## config.mk

```make
export PLATFORM = asap7
export DESIGN_NAME = dac_serializer
export DESIGN_NICKNAME = d
export VERILOG_FILES = /design/src/rtl/dac_serializer.sv
export SDC_FILE = /design/constraint.sdc
export NUM_CORES = 1
export LEC_CHECK = 0
export BUFFER_PORTS_ARGS = -buffer_cell BUFx2_ASAP7_75t_R
export CORE_MARGIN = 2.5
export CORE_UTILIZATION = 33
export CORNER = TC
export CTS_CLUSTER_DIAMETER = 25
export DETAILED_ROUTE_END_ITERATION = 10
export GPL_TIMING_DRIVEN = 0
export PLACE_DENSITY_LB_ADDON = 0.2
export SYNTH_ARGS = -nofsm -noshare
export SYNTH_HDL_FRONTEND = slang
export SYNTH_SLANG_ARGS = --single-unit
```

## constraint.sdc

```tcl
# times in ps, capacitances in fF
create_clock -name CLK -period 285 [get_ports CLK]
set_clock_uncertainty 20 [all_clocks]
set_input_delay 14.25 -clock CLK [delete_from_list [all_inputs] [get_ports CLK]]
set_output_delay 14.25 -clock CLK [all_outputs]
set_load 10 [all_outputs]
```

## src/rtl/dac_serializer.sv

```systemverilog
// Left-justified DAC serializer: buffers one stereo pair and shifts it out on DACDAT,
// timed by codec-mastered BCLK/DACLRCK. Optional DAC_MUTE_ON_UNDERRUN_EN plays silence on underrun.
module dac_serializer #(
  parameter int SAMPLE_WIDTH = 16,
  parameter int SYNC_STAGES  = 2
) (
  input  logic                           CLK,
  input  logic                           RESET_N,
  input  logic                           BCLK,
  input  logic                           DACLRCK,
  input  logic signed [SAMPLE_WIDTH-1:0] leftSample,
  input  logic signed [SAMPLE_WIDTH-1:0] rightSample,
  input  logic                           sampleValid,
  output logic                           sampleReady,
  output logic                           DACDAT,
  output logic                           underrun
);

  localparam int CNT_W = $clog2(SAMPLE_WIDTH);
  localparam logic [CNT_W-1:0] CNT_LOAD = CNT_W'(SAMPLE_WIDTH - 1);

  localparam logic [1:0] ST_IDLE  = 2'd0;
  localparam logic [1:0] ST_LEFT  = 2'd1;
  localparam logic [1:0] ST_RIGHT = 2'd2;

  logic [SYNC_STAGES-1:0]  bclk_sync;
  logic [SYNC_STAGES-1:0]  lrck_sync;
  logic                    bclk_hist;
  logic                    lrck_hist;
  logic [SYNC_STAGES:0]    primed;

  logic                    bclk_fall;
  logic                    lr_rise;
  logic                    lr_fall;

  logic [1:0]              state;
  logic                    hold_full;
  logic [SAMPLE_WIDTH-1:0] hold_l;
  logic [SAMPLE_WIDTH-1:0] hold_r;
  logic [SAMPLE_WIDTH-1:0] frame_l;
  logic [SAMPLE_WIDTH-1:0] frame_r;
  logic [SAMPLE_WIDTH-1:0] frame_l_nxt;
  logic [SAMPLE_WIDTH-1:0] frame_r_nxt;
  logic [SAMPLE_WIDTH-1:0] shift_reg;
  logic [CNT_W-1:0]        bit_cnt;

  logic                    take_hold;
  logic                    bypass;
  logic                    starve;
  logic                    accept;

  // NOTE: every flop below uses non-blocking assignment so all registers see pre-edge values.
  always_ff @(posedge CLK or negedge RESET_N) begin
    if (!RESET_N) begin
      bclk_sync <= '0;
      lrck_sync <= '0;
      bclk_hist <= 1'b0;
      lrck_hist <= 1'b0;
      primed    <= '0;
    end else begin
      bclk_sync <= {bclk_sync[SYNC_STAGES-2:0], BCLK};
      lrck_sync <= {lrck_sync[SYNC_STAGES-2:0], DACLRCK};
      bclk_hist <= bclk_sync[SYNC_STAGES-1];
      lrck_hist <= lrck_sync[SYNC_STAGES-1];
      primed    <= {primed[SYNC_STAGES-1:0], 1'b1};
    end
  end

  // Edges are masked until the history flop holds a real pin value, so a DACLRCK
  // that is already high when reset releases is not mistaken for a frame start.
  assign bclk_fall = primed[SYNC_STAGES] &  bclk_hist & ~bclk_sync[SYNC_STAGES-1];
  assign lr_rise   = primed[SYNC_STAGES] & ~lrck_hist &  lrck_sync[SYNC_STAGES-1];
  assign lr_fall   = primed[SYNC_STAGES] &  lrck_hist & ~lrck_sync[SYNC_STAGES-1];

  assign sampleReady = ~hold_full;

  // NOTE: defaults first so every path assigns every output and no latch is inferred.
  always_comb begin
    take_hold   = lr_rise &  hold_full;
    bypass      = lr_rise & ~hold_full &  sampleValid;
    starve      = lr_rise & ~hold_full & ~sampleValid;
    accept      = sampleValid & ~hold_full;
    frame_l_nxt = frame_l;
    frame_r_nxt = frame_r;
    if (take_hold) begin
      frame_l_nxt = hold_l;
      frame_r_nxt = hold_r;
    end else if (bypass) begin
      frame_l_nxt = leftSample;
      frame_r_nxt = rightSample;
    end else if (starve) begin
`ifdef DAC_MUTE_ON_UNDERRUN_EN
      frame_l_nxt = '0;
      frame_r_nxt = '0;
`else
      frame_l_nxt = frame_l;
      frame_r_nxt = frame_r;
`endif
    end
  end

  // NOTE: the small hold/frame buffers are reset too, so a reset discards buffered audio.
  always_ff @(posedge CLK or negedge RESET_N) begin
    if (!RESET_N) begin
      hold_full <= 1'b0;
      hold_l    <= '0;
      hold_r    <= '0;
      frame_l   <= '0;
      frame_r   <= '0;
      underrun  <= 1'b0;
    end else begin
      frame_l  <= frame_l_nxt;
      frame_r  <= frame_r_nxt;
      underrun <= starve;
      if (take_hold) begin
        hold_full <= 1'b0;
      end else if (accept && !bypass) begin
        hold_full <= 1'b1;
        hold_l    <= leftSample;
        hold_r    <= rightSample;
      end
    end
  end

  always_ff @(posedge CLK or negedge RESET_N) begin
    if (!RESET_N) begin
      state <= ST_IDLE;
    end else begin
      case (state)
        ST_IDLE:  if (lr_rise) state <= ST_LEFT;
        ST_LEFT:  if (lr_fall) state <= ST_RIGHT;
        ST_RIGHT: if (lr_rise) state <= ST_LEFT;
        default:  state <= ST_IDLE;
      endcase
    end
  end

  // Channel edges take priority over a coincident BCLK fall so the MSB is never skipped.
  always_ff @(posedge CLK or negedge RESET_N) begin
    if (!RESET_N) begin
      shift_reg <= '0;
      bit_cnt   <= '0;
      DACDAT    <= 1'b0;
    end else if (lr_rise) begin
      shift_reg <= frame_l_nxt;
      bit_cnt   <= CNT_LOAD;
      DACDAT    <= frame_l_nxt[SAMPLE_WIDTH-1];
    end else if (lr_fall && state == ST_LEFT) begin
      shift_reg <= frame_r;
      bit_cnt   <= CNT_LOAD;
      DACDAT    <= frame_r[SAMPLE_WIDTH-1];
    end else if (bclk_fall && state != ST_IDLE) begin
      if (bit_cnt != '0) begin
        shift_reg <= {shift_reg[SAMPLE_WIDTH-2:0], 1'b0};
        bit_cnt   <= bit_cnt - 1'b1;
        DACDAT    <= shift_reg[SAMPLE_WIDTH-2];
      end else begin
        DACDAT    <= 1'b0;
      end
    end
  end

endmodule

```

; Word-level counts from Yosys, hierarchy flattened
; Index checks and enable logic that the tools add are counted.
[op_classes]
bitwise_logic = 17
eq_ne = 4
n_reduce_logical = 15
n_addsub = 1
muxes = 21
[op_table]
columns = cell, n
row1 = 16-bit 2-to-1 mux, 4
row2 = 15-bit 2-to-1 mux, 4
row3 = 4-bit 2-to-1 mux, 4
row4 = 1-bit AND, 11
row5 = 1-bit 2-to-1 mux, 6
row6 = 1-bit inverter, 6
row7 = 2-bit AND reduction, 3
row8 = 2-bit nonzero test, 3
row9 = 3-bit nonzero test, 2
row10 = 2-bit 2-to-1 mux, 2
row11 = 2-bit case mux with 2 select lines, 1
row12 = 4-bit nonzero test, 1
row13 = "4-bit by 1-bit subtractor with 4-bit output, second input constant", 1
row14 = 1-bit logical AND, 3
row15 = "2-bit by 1-bit equality test with 1-bit output, second input constant", 1
row16 = "2-bit equality test, second input constant", 1
row17 = 2-bit zero test, 1
row18 = "2-bit by 1-bit != test with 1-bit output, second input constant", 1
row19 = "2-bit != test, second input constant", 1
row20 = 2-bit OR reduction, 1
row21 = 1-bit zero test, 1
[word_totals]
register_bits = 97
output_inout_bits = 3

; Logic depth before layout (Yosys ltp)
; Gate-level depths: netlist of run 1.
[depth]
word_depth = 9
mapped_depth = 7
depth_no_buf = 4

; Least setup slack after synthesis of run 1
; Ideal clock, no wire load.
[synth_timing]
path_kind = register -> register
start = register hold_full
end = register frame_r[10]
setup_slack_ps = -50.6
path_stages_with_launch = 8
t_arrival_ps = 288.0
setup_time_ps = 27.6
cell_sequence = DFFASRHQNx1 -> BUFx6f -> AND2x2 -> BUFx3 -> AND3x1 -> BUFx6f -> NOR2x2 -> AOI22x1
[synth_via]
elab_chain_cells = 4
word_cells_on_any_way = 6
[synth_rtl]
columns = element, line_no
row1 = from (decl), 37  ; logic hold_full;
row2 = from (signal assigned), 105  ; hold_full <= 1'b0;
row3 = from (signal assigned), 116  ; hold_full <= 1'b0;
row4 = from (signal assigned), 118  ; hold_full <= 1'b1;
row5 = 1-bit inverter, 80  ; bypass = lr_rise & ~hold_full & sampleValid;
row6 = 1-bit AND (2 in series), 80
row7 = 2-bit nonzero test (no source line), n/a
row8 = to (signal assigned), 113  ; frame_r <= frame_r_nxt;
row9 = to (decl), 41  ; logic [SAMPLE_WIDTH-1:0] frame_r;
; Several ways; a longest one is shown, not always the timed one.
; A chain may end at the register's enable or synchronous reset.

; Worst setup path in the final report of run 1
[layout_timing]
start = register primed[2]
end = register hold_r[12]
[layout_via]
elab_chain_cells = 7
word_cells_on_any_way = 9
[layout_rtl]
columns = element, line_no
row1 = from (decl), 30  ; logic [SYNC_STAGES:0] primed;
row2 = from (signal assigned), 65  ; primed <= {primed[SYNC_STAGES-1:0], 1'b1};
row3 = 1-bit AND * (2 in series), 72  ; assign lr_rise = primed[SYNC_STAGES] & ~lrck_hist & lrck_sync[SYNC_STAGES-1];
row4 = 1-bit AND (2 in series), 80
row5 = 1-bit zero test, 117  ; end else if (accept && !bypass) begin
row6 = 1-bit logical AND, 117
row7 = 2-bit AND reduction (no source line) *, n/a
row8 = to (signal assigned), 120  ; hold_r <= rightSample;
row9 = to (decl), 39  ; logic [SAMPLE_WIDTH-1:0] hold_r;
; Mark *: on every way between the ends. The rest lies on a longest branch, timed or not.

==> results of run 1 <==
## critical path, cell delays in order, from the launching register on
cell and delay (ps):
DFFASRHQNx1 64, BUFx6f 25, BUFx6f 19, OR2x6 29
OA21x2 30, BUFx12f 23, BUFx12f 23, NOR2x2 10
AO21x1 18
## area by class of cell
| class | instances | share of cell area (%) |
|---|---|---|
| Clock inverter | 4 | 0.299 |
| Multi-Input combinational cell | 320 | 34.8 |
| Tap cell | 112 | 3.04 |
| Clock buffer | 11 | 1.21 |
| Timing Repair Buffer | 199 | 15.0 |
| Buffer | 38 | 4.52 |
| Sequential cell | 97 | 34.3 |
| Tie cell | 98 | 3.99 |
| Inverter | 69 | 2.85 |
## per-layer routing
layer	routed length, um	vias up	track usage (%)	part of all wire (%)
M7	0	-	0	0
M6	0	0	0	0
M5	56	0	1.59	2.7
M4	146	37	1.37	7.1
M3	1050	310	12.5	51
M2	806	3575	13.4	39
M1	-	2333	-	-
## what timing repair did
action | CTS | global route
hold endpoints to repair | 180 | 2
cloned | 6 | 1
setup buffers | 17 | 5
endpoints found under the setup margin | 74 | 62
pin swaps | 6 | 27
hold buffers | 129 | 2
resized for setup | 22 | 20
## power by group
part | internal [mW] | total (mW) | switching, mW
combinational | 0.231 | 0.437 | 0.206
clock | 0.0899 | 0.230 | 0.140
sequential | 0.506 | 0.590 | 0.0837
total | 0.827 | 1.26 | 0.430
## metrics by stage
step	area (um2)	total power, mW	TNS, ps	utilization [%]
global route	107	1.30	-243	46.3
finish	107	1.26	-10.5	46.3
CTS	106	1.24	-40.8	45.6
floorplan	85.0	0.900	-1448	-
detailed placement	91.9	0.973	-752	39.6
global placement	91.2	0.964	-738	39.3
## synthesized netlist by cell type (2+ instances only)
library cell  count  share of area, %
BUFx2            25               2.3
OR4x1             6              0.78
AND2x2           27               3.0
NOR2x1           41               4.6
AND4x1            4              0.52
BUFx4f            3              0.45
AND3x1            3              0.33
NAND3x1          15               3.1
OR3x1            15               1.7
AO32x1           14               2.1
NOR2x2            2              0.37
DFFASRHQNx1      97                47
OAI21x1           3              0.45
OA21x2            4              0.52
OA211x2           8               1.2
AO31x2           13               3.9
NAND2x1          37               4.1
BUFx6f            7               1.3
AOI22x1           9               1.7
INVx1            68               3.8
AO21x1           45               5.0
AO22x1           12               2.0
AOI21x1           4              0.59
OR2x2            17               1.9
AO221x1          16               3.0
OR5x1            17               2.5
BUFx3             7              0.78
## path summary, 6_finish.rpt
check,startpoint,to,slack [ps]
worst max-delay path,primed[2],hold_r[12],-2
worst min-delay path,leftSample[14],frame_l[14],3
worst max register to register,primed[2],hold_r[12],-2
worst min register to register,lrck_sync[0],lrck_sync[1],23
max in group asynchronous,RESET_N,frame_r[11],131
min in group asynchronous,RESET_N,hold_l[3],13
## logic make-up (layout without fill, tap and decap cells)
logic type | after synthesis | count (layout) | share of synthesized area (%)
other | 1 | 98 | 0.0557
XOR/XNOR | 1 | 1 | 0.204
AND/OR/NAND/NOR | 186 | 188 | 23.2
AO/OA/AOI/OAI | 131 | 131 | 21.0
buffers and inverters | 111 | 321 | 8.73
flip-flops | 97 | 97 | 46.9
## placed cells by master, fill, tap and decap left out, types with 2 or more instances in the layout
| master | n |
|---|---|
| DFFASRHQNx1 | 97 |
| TIEHIx1 | 98 |
| NAND3x1 | 15 |
| INVx4 | 2 |
| OR4x1 | 6 |
| BUFx3 | 28 |
| AOI21x1 | 4 |
| NOR2x1 | 30 |
| AND2x4 | 18 |
| OR3x1 | 15 |
| AND2x2 | 9 |
| INVx3 | 3 |
| NOR2x2 | 14 |
| BUFx6f | 12 |
| NAND2x1 | 37 |
| OA21x2 | 4 |
| AO22x1 | 12 |
| AO32x1 | 14 |
| OR2x6 | 3 |
| BUFx4f | 3 |
| AO221x1 | 16 |
| OR5x1 | 17 |
| AO21x1 | 45 |
| BUFx12f | 9 |
| OA211x2 | 8 |
| AO31x2 | 13 |
| OAI21x1 | 3 |
| OR2x2 | 15 |
| INVx1 | 67 |
| AND4x1 | 3 |
| BUFx4 | 9 |
| AOI22x1 | 9 |
| AND3x4 | 3 |
| BUFx2 | 183 |
==> reports/metrics.yaml, run 1 <==
min_period_ps: 287
dp_hpwl_um: 1370
yosys_warnings: 1
seqCellArea_um2: 36.8
die_w_um: 20.4
die_h_um: 20.4
hold_path_depth: 5
nFillCells: 1192
coreArea_um2: 232
cts_max_path_buffers: 2
cts_root_buf: "BUFx4"
power.density_nw_per_um2: 11700
max_slew.worst_pin.slew_ps: 112
setup_ws_ps: -2.19
yosysSeqAreaShare_pct: 46.9
ys_ff_latch: 97
path_max_fanout: 8
post_drt_wl_per_cell_um: 2.17
dp.cells: 777
fin_nets: 869
peakVddDrop_mv: 3.40
die_area_um2: 417
setup.worst_path.class: "flop to flop"
async_flop_share_pct: 100
drtIter0Drc: 160
synthCells: 527
outcome: "finished, violations left"
cts_made_buffers: 9
fp-row-count: 56
cts_sinks: 97
cp-start-kind: "flop"
layout-drive-gt1-share_pct: 41.3
violations: "setup timing"
vias: 6255
first_global_vias: 5832
areaGrowthSynthToFinish_pct: 36.8
period_share_pct: 101
grt_pass1_wl_um: 3170
drc: 0
leakagePower_nw: 79.9
drt_pass1_iterations: 4
final_hold_viol_count: 0
drt-vias-per-instance: 6.60
hold_class: "input pin to flop"
numPortBuffers: 39
finalSetupViolations: 12
max-cap-violations: 0
place_congestion: 0.544
final_antenna_net_count: 0
synth_cell_type_count: 35
instances_no_fill: 948
relSlewSlack_pct: 65.0
critPathArrivalTime_ps: 318
worstPathRequired_ps: 316
endpoint_kind: "flop"
num_antenna_cells: 0
fmax_ghz: 3.48
rr_worst_depth: 8
syn_area_per_cell_um2: 0.149
finalMaxSlewViolations: 0
synth_flop_cell: "DFFASRHQNx1"
cts_tree: "done"
grt_max_degree: 44
ios: 40
initial_core_util_pct: 33.8
fin_hold_ws_ps: 3.50
grt.total_usage_pct: 5.96
multi_input_area_um2: 37.3
clock_latency_ps: 68
cts_max_level: 3
cts.clk_slew.worst_paths_ps: 29
grt_overflow: 0
rsz0062_at_grt: "true"
dp_slack_ps: -29.8
synth_area_um2: 78.5
wl_um: 2060
(Power assumes the default switching activity.)
==> inputs of run 2 (changes only) <==
--- a/config.mk
+++ b/config.mk
@@ -5,14 +5,15 @@
 export SDC_FILE = /design/constraint.sdc
 export NUM_CORES = 1
 export LEC_CHECK = 0
-export BUFFER_PORTS_ARGS = -buffer_cell BUFx2_ASAP7_75t_R
 export CORE_MARGIN = 2.5
 export CORE_UTILIZATION = 33
 export CORNER = TC
 export CTS_CLUSTER_DIAMETER = 25
 export DETAILED_ROUTE_END_ITERATION = 10
+export DONT_BUFFER_PORTS = 1
 export GPL_TIMING_DRIVEN = 0
 export PLACE_DENSITY_LB_ADDON = 0.2
+export RECOVER_POWER = 25
 export SYNTH_ARGS = -nofsm -noshare
 export SYNTH_HDL_FRONTEND = slang
 export SYNTH_SLANG_ARGS = --single-unit
==> run 2 against run 1 <==
Compared with the run above: the run ends with hold timing, slew limit, setup timing unresolved; final area up 0.34%; sequential power up 0.7%; sequential cell count unchanged; worst setup slack worse by 42 ps; largest cell class unchanged.
==> reports/metrics.yaml, run 2 (same netlist as run 1, synthesis figures left out) <==
leakagePower_nw: 79.6
clock_latency_ps: 70
fp-row-count: 56
nFillCells: 1128
finalSetupViolations: 80
first_global_vias: 5804
cpLargestDelayFamily: "flip-flops"
critPathArrivalTime_ps: 360
setup_ws_ps: -44.6
cts_sinks: 97
dp_hpwl_um: 1320
drc: 0
endpoint_kind: "flop"
post_drt_wl_per_cell_um: 2.13
max_slew.worst_pin.slew_ps: 470
utilization_pct: 46.5
most-common-layout-cells: "BUFx2 (203), TIEHIx1 (98), DFFASRHQNx1 (97)"
dp_slack_ps: -67.3
num_antenna_cells: 0
initial_core_util_pct: 33.8
die_w_um: 20.4
place_congestion: 0.549
relSlewSlack_pct: -46.8
violations: "hold timing, slew limit, setup timing"
cts.clk_slew.worst_paths_ps: 34
drt-vias-per-instance: 6.59
max-cap-violations: 0
grt_overflow: 0
seqCellArea_um2: 36.8
coreArea_um2: 232
min_period_ps: 330
multi_input_area_um2: 36.8
crit_path_max_incr_delay_ps: 112
cts_tree: "done"
drtIter0Drc: 147
numPortBuffers: 0
fin_nets: 876
power.density_nw_per_um2: 11600
grt_max_degree: 98
hold_class: "input pin to flop"
fmax_ghz: 3.03
wl_um: 2040
layout_commonest_cell: "BUFx2"
final_hold_viol_count: 38
grt.total_usage_pct: 5.82
cts_made_buffers: 9
final_antenna_net_count: 0
crit_chain: "BUFx6f, AND2x4, BUFx6f, AND3x4, BUFx12f, OA211x2, AOI21x1"
layout-drive-gt1-share_pct: 41.8
grt_pass1_wl_um: 3110
die_h_um: 20.4
finalMaxSlewViolations: 98
worstPathRequired_ps: 315
setup.worst_path.class: "flop to flop"
cts_root_buf: "BUFx4"
cts_max_path_buffers: 2
fin_hold_ws_ps: -24.8
peakVddDrop_mv: 3.48
vias: 6304
cp_num_buf_inv: 3
areaGrowthSynthToFinish_pct: 37.3
cts_max_level: 3
tns_ps: -2655
outcome: "finished, violations left"
rsz0062_at_grt: "true"
ios: 40
slowest_stage: "DFFASRHQNx1"
crit_top_cell: "BUFx6f"
path_max_fanout: 7
cp-start-kind: "flop"
die_area_um2: 417
period_share_pct: 116
drt_pass1_iterations: 4
## run 2: cell types whose count changed in the layout (fill, tap and decap cells not counted), sizes merged
cell     previous run  this run
INV                73        74
OR2                18        17
BUF               248       254
CKINVDC             0         2
## run 2: metrics by stage
stage / area (um2) / power (mW) / std cells
floorplan: 85.0 / 0.900 / 624
global placement: 88.3 / 0.940 / 736
detailed placement: 88.3 / 0.945 / 736
CTS: 105 / 1.24 / 918
global route: 108 / 1.29 / 956
finish: 108 / 1.25 / 956
## run 2: per-layer routing
| layer | wire, um | track usage, % | vias to the layer above | part of all wire, % |
|---|---|---|---|---|
| M2 | 780 | 13.3 | 3592 | 38 |
| M4 | 179 | 1.63 | 43 | 8.8 |
| M6 | 0 | 0 | 0 | 0 |
| M3 | 1030 | 11.9 | 322 | 50 |
| M5 | 53 | 1.31 | 0 | 2.6 |
| M1 | - | - | 2347 | - |
| M7 | 0 | 0 | - | 0 |
## run 2: worst paths after layout
path,from,end,slack (ps),cells after the start
setup / recovery,hold_full,frame_r[14],-45,7
setup reg to reg,hold_full,frame_r[14],-45,7
max in group asynchronous,RESET_N,shift_reg[11],49,6
min in group asynchronous,RESET_N,frame_l[4],85,6
hold / removal,sampleValid,frame_r[4],-25,4
hold reg to reg,lrck_sync[0],lrck_sync[1],24,1
## run 2: cell type report
class	count	area share (%)
inverters	69	2.84
repair buffers	204	14.7
clock inverters	7	1.10
multi-input cells	319	34.2
well taps	112	3.03
clock buffers	9	0.853
flip-flops and latches	97	34.1
plain buffers	41	5.21
tie cells	98	3.98
## run 2: timing repair
| item | 4_1_cts | 5_1_grt |
|---|---|---|
| gates cloned | 5 | 0 |
| setup buffers | 8 | 1 |
| hold endpoints to repair | 181 | 63 |
| pin swaps | 8 | 1 |
| endpoints found under the setup margin | 86 | 84 |
| hold buffers | 154 | 37 |
## run 2: power breakdown
| part | switching [mW] | total (mW) | internal [mW] | leakage [nW] |
|---|---|---|---|---|
| clock | 0.161 | 0.235 | 0.0742 | 2.03 |
| sequential | 0.0870 | 0.594 | 0.507 | 17.0 |
| combinational | 0.199 | 0.418 | 0.219 | 60.6 |
## run 2: worst reg2reg max path, delay by kind of cell (launching register included)
family | cells | stage delay [ps]
AND/OR/NAND/NOR | 2 | 53
buffers and inverters | 3 | 79
flip-flops | 1 | 112
AO/OA/AOI/OAI | 2 | 48
==> inputs of run 3 (changes only) <==
--- a/config.mk
+++ b/config.mk
@@ -5,6 +5,7 @@
 export SDC_FILE = /design/constraint.sdc
 export NUM_CORES = 1
 export LEC_CHECK = 0
+export CORE_ASPECT_RATIO = 1.2
 export CORE_MARGIN = 2.5
 export CORE_UTILIZATION = 33
 export CORNER = TC
==> run 3 against run 2 <==
Compared with the run above: the flow still finishes with violations (hold timing, slew limit, setup timing); clock-buffer cell count rose by 2; combinational power rose by 4%; sequential cell count did not move; power rose by 2.0%; first-iteration DRC count fell by 10%; utilization rose by 1.5 points.
==> reports/metrics.yaml, run 3 (same netlist as run 1, synthesis figures left out) <==
hold_class: "input pin to flop"
multi_input_area_um2: 37.2
cts_max_level: 3
leakagePower_nw: 84.8
die_area_um2: 418
path_max_fanout: 7
relSlewSlack_pct: -41.5
nFillCells: 1138
numPortBuffers: 0
setup_ws_ps: -42.6
grt_pass1_wl_um: 3200
finalSetupViolations: 81
num_antenna_cells: 0
fp-row-count: 61
drt-vias-per-instance: 6.45
grt.total_usage_pct: 5.95
grt_overflow: 0
place_congestion: 0.550
ios: 40
rsz0062_at_grt: "true"
initial_core_util_pct: 34.1
utilization_pct: 47.9
finalMaxSlewViolations: 98
min_period_ps: 328
period_share_pct: 115
grt_max_degree: 98
post_drt_wl_per_cell_um: 2.16
max-cap-violations: 0
vias: 6370
p_comb_share_pct: 34.3
p_sw_share_pct: 34.7
most-common-layout-cells: "BUFx2 (202), TIEHIx1 (98), DFFASRHQNx1 (97)"
cts_max_path_buffers: 2
wl_um: 2140
critPathArrivalTime_ps: 357
drt_pass1_iterations: 4
cts_sinks: 97
intPower_uw: 831
final_antenna_net_count: 0
top_layer_used: "M5"
layout_commonest_cell: "BUFx2"
m2_length_um: 765
areaGrowthSynthToFinish_pct: 40.7
first_global_vias: 5923
dp_hpwl_um: 1340
power.density_nw_per_um2: 11500
layout-drive-gt1-share_pct: 43.8
fin_nets: 897
dp_slack_ps: -64.5
clock_latency_ps: 69
endpoint_kind: "flop"
peakVddDrop_mv: 3.94
switching_power_uw: 441
fin_hold_ws_ps: -20.4
cts_made_buffers: 9
drc: 0
setup.worst_path.class: "flop to flop"
cts.clk_slew.worst_paths_ps: 30
max_slew.worst_pin.slew_ps: 453
wl_m4_um: 141
cts_root_buf: "BUFx4"
cp-start-kind: "flop"
die_h_um: 21.9
seqCellArea_um2: 36.8
cts_tree: "done"
outcome: "finished, violations left"
fmax_ghz: 3.05
p_seq_share_pct: 46.7
die_w_um: 19.1
worstPathRequired_ps: 314
violations: "hold timing, slew limit, setup timing"
clockPowerShare_pct: 19.0
wl_m3_um: 1170
final_hold_viol_count: 25
drtIter0Drc: 132
coreArea_um2: 230
-- run 3: timing repair --
action                     4_1_cts  5_1_grt
setup endpoints to repair       86       84
hold endpoints to repair       181       54
gates cloned                     5        3
hold buffers                   158       31
setup buffers                   15       14
pin swaps                       15       16
-- run 3: cell type report --
cell class	instances	area share, %
Sequential cell	97	33.3
Clock buffer	11	1.18
Tie cell	98	3.88
Buffer	42	5.44
Clock inverter	5	0.409
Inverter	69	2.79
Multi-Input combinational cell	319	33.7
Timing Repair Buffer	224	16.1
Tap cell	122	3.22
-- run 3: power by group through the flow --
stage          Sequential [mW]  Clock [mW]  Combinational (mW)
2_1_floorplan            0.591           0               0.309
3_3_place_gp             0.604           0               0.337
3_5_place_dp             0.606           0               0.340
4_1_cts                  0.593       0.245               0.412
5_1_grt                  0.602       0.256               0.457
6_report                 0.595       0.242               0.436
-- run 3: path summary, 6_finish.rpt --
path                                   start      endpoint  slack [ps]  cells after the start
worst max-delay path               hold_full    frame_r[6]         -43                      7
worst min-delay path             sampleValid   frame_r[14]         -20                      4
worst max register to register     hold_full    frame_r[6]         -43                      7
worst min register to register  lrck_sync[0]  lrck_sync[1]          22                      1
max in group asynchronous            RESET_N    hold_l[14]          56                      6
min in group asynchronous            RESET_N  bclk_sync[0]         100                      6
-- run 3: metal layers --
layer,track usage [%],up-vias
M7,0,-
M6,0,0
M1,-,2389
M3,13.3,292
M5,1.62,0
M4,1.29,52
M2,12.3,3637
-- run 3: through the flow --
stage                     cells  setup TNS (ps)  hold slack (ps)  cell area, um2  power, mW
final                       987           -2578            -20.4             110       1.27
after detailed placement    746           -3584            -20.0            88.6      0.946
after CTS                   940           -2543            -47.4             106       1.25
after global routing        987           -3203            -24.3             110       1.32
after floorplan             624           -1448            -26.9            85.0      0.900
after global placement      746           -3558            -20.2            88.6      0.941
-- run 3: critical path: stages (launching register included) --
cell	delay [ps]
DFFASRHQNx1	110
BUFx6f	41
AND2x4	21
BUFx6f	16
AND3x4	29
BUFx12f	21
OA211x2	33
AOI21x1	13
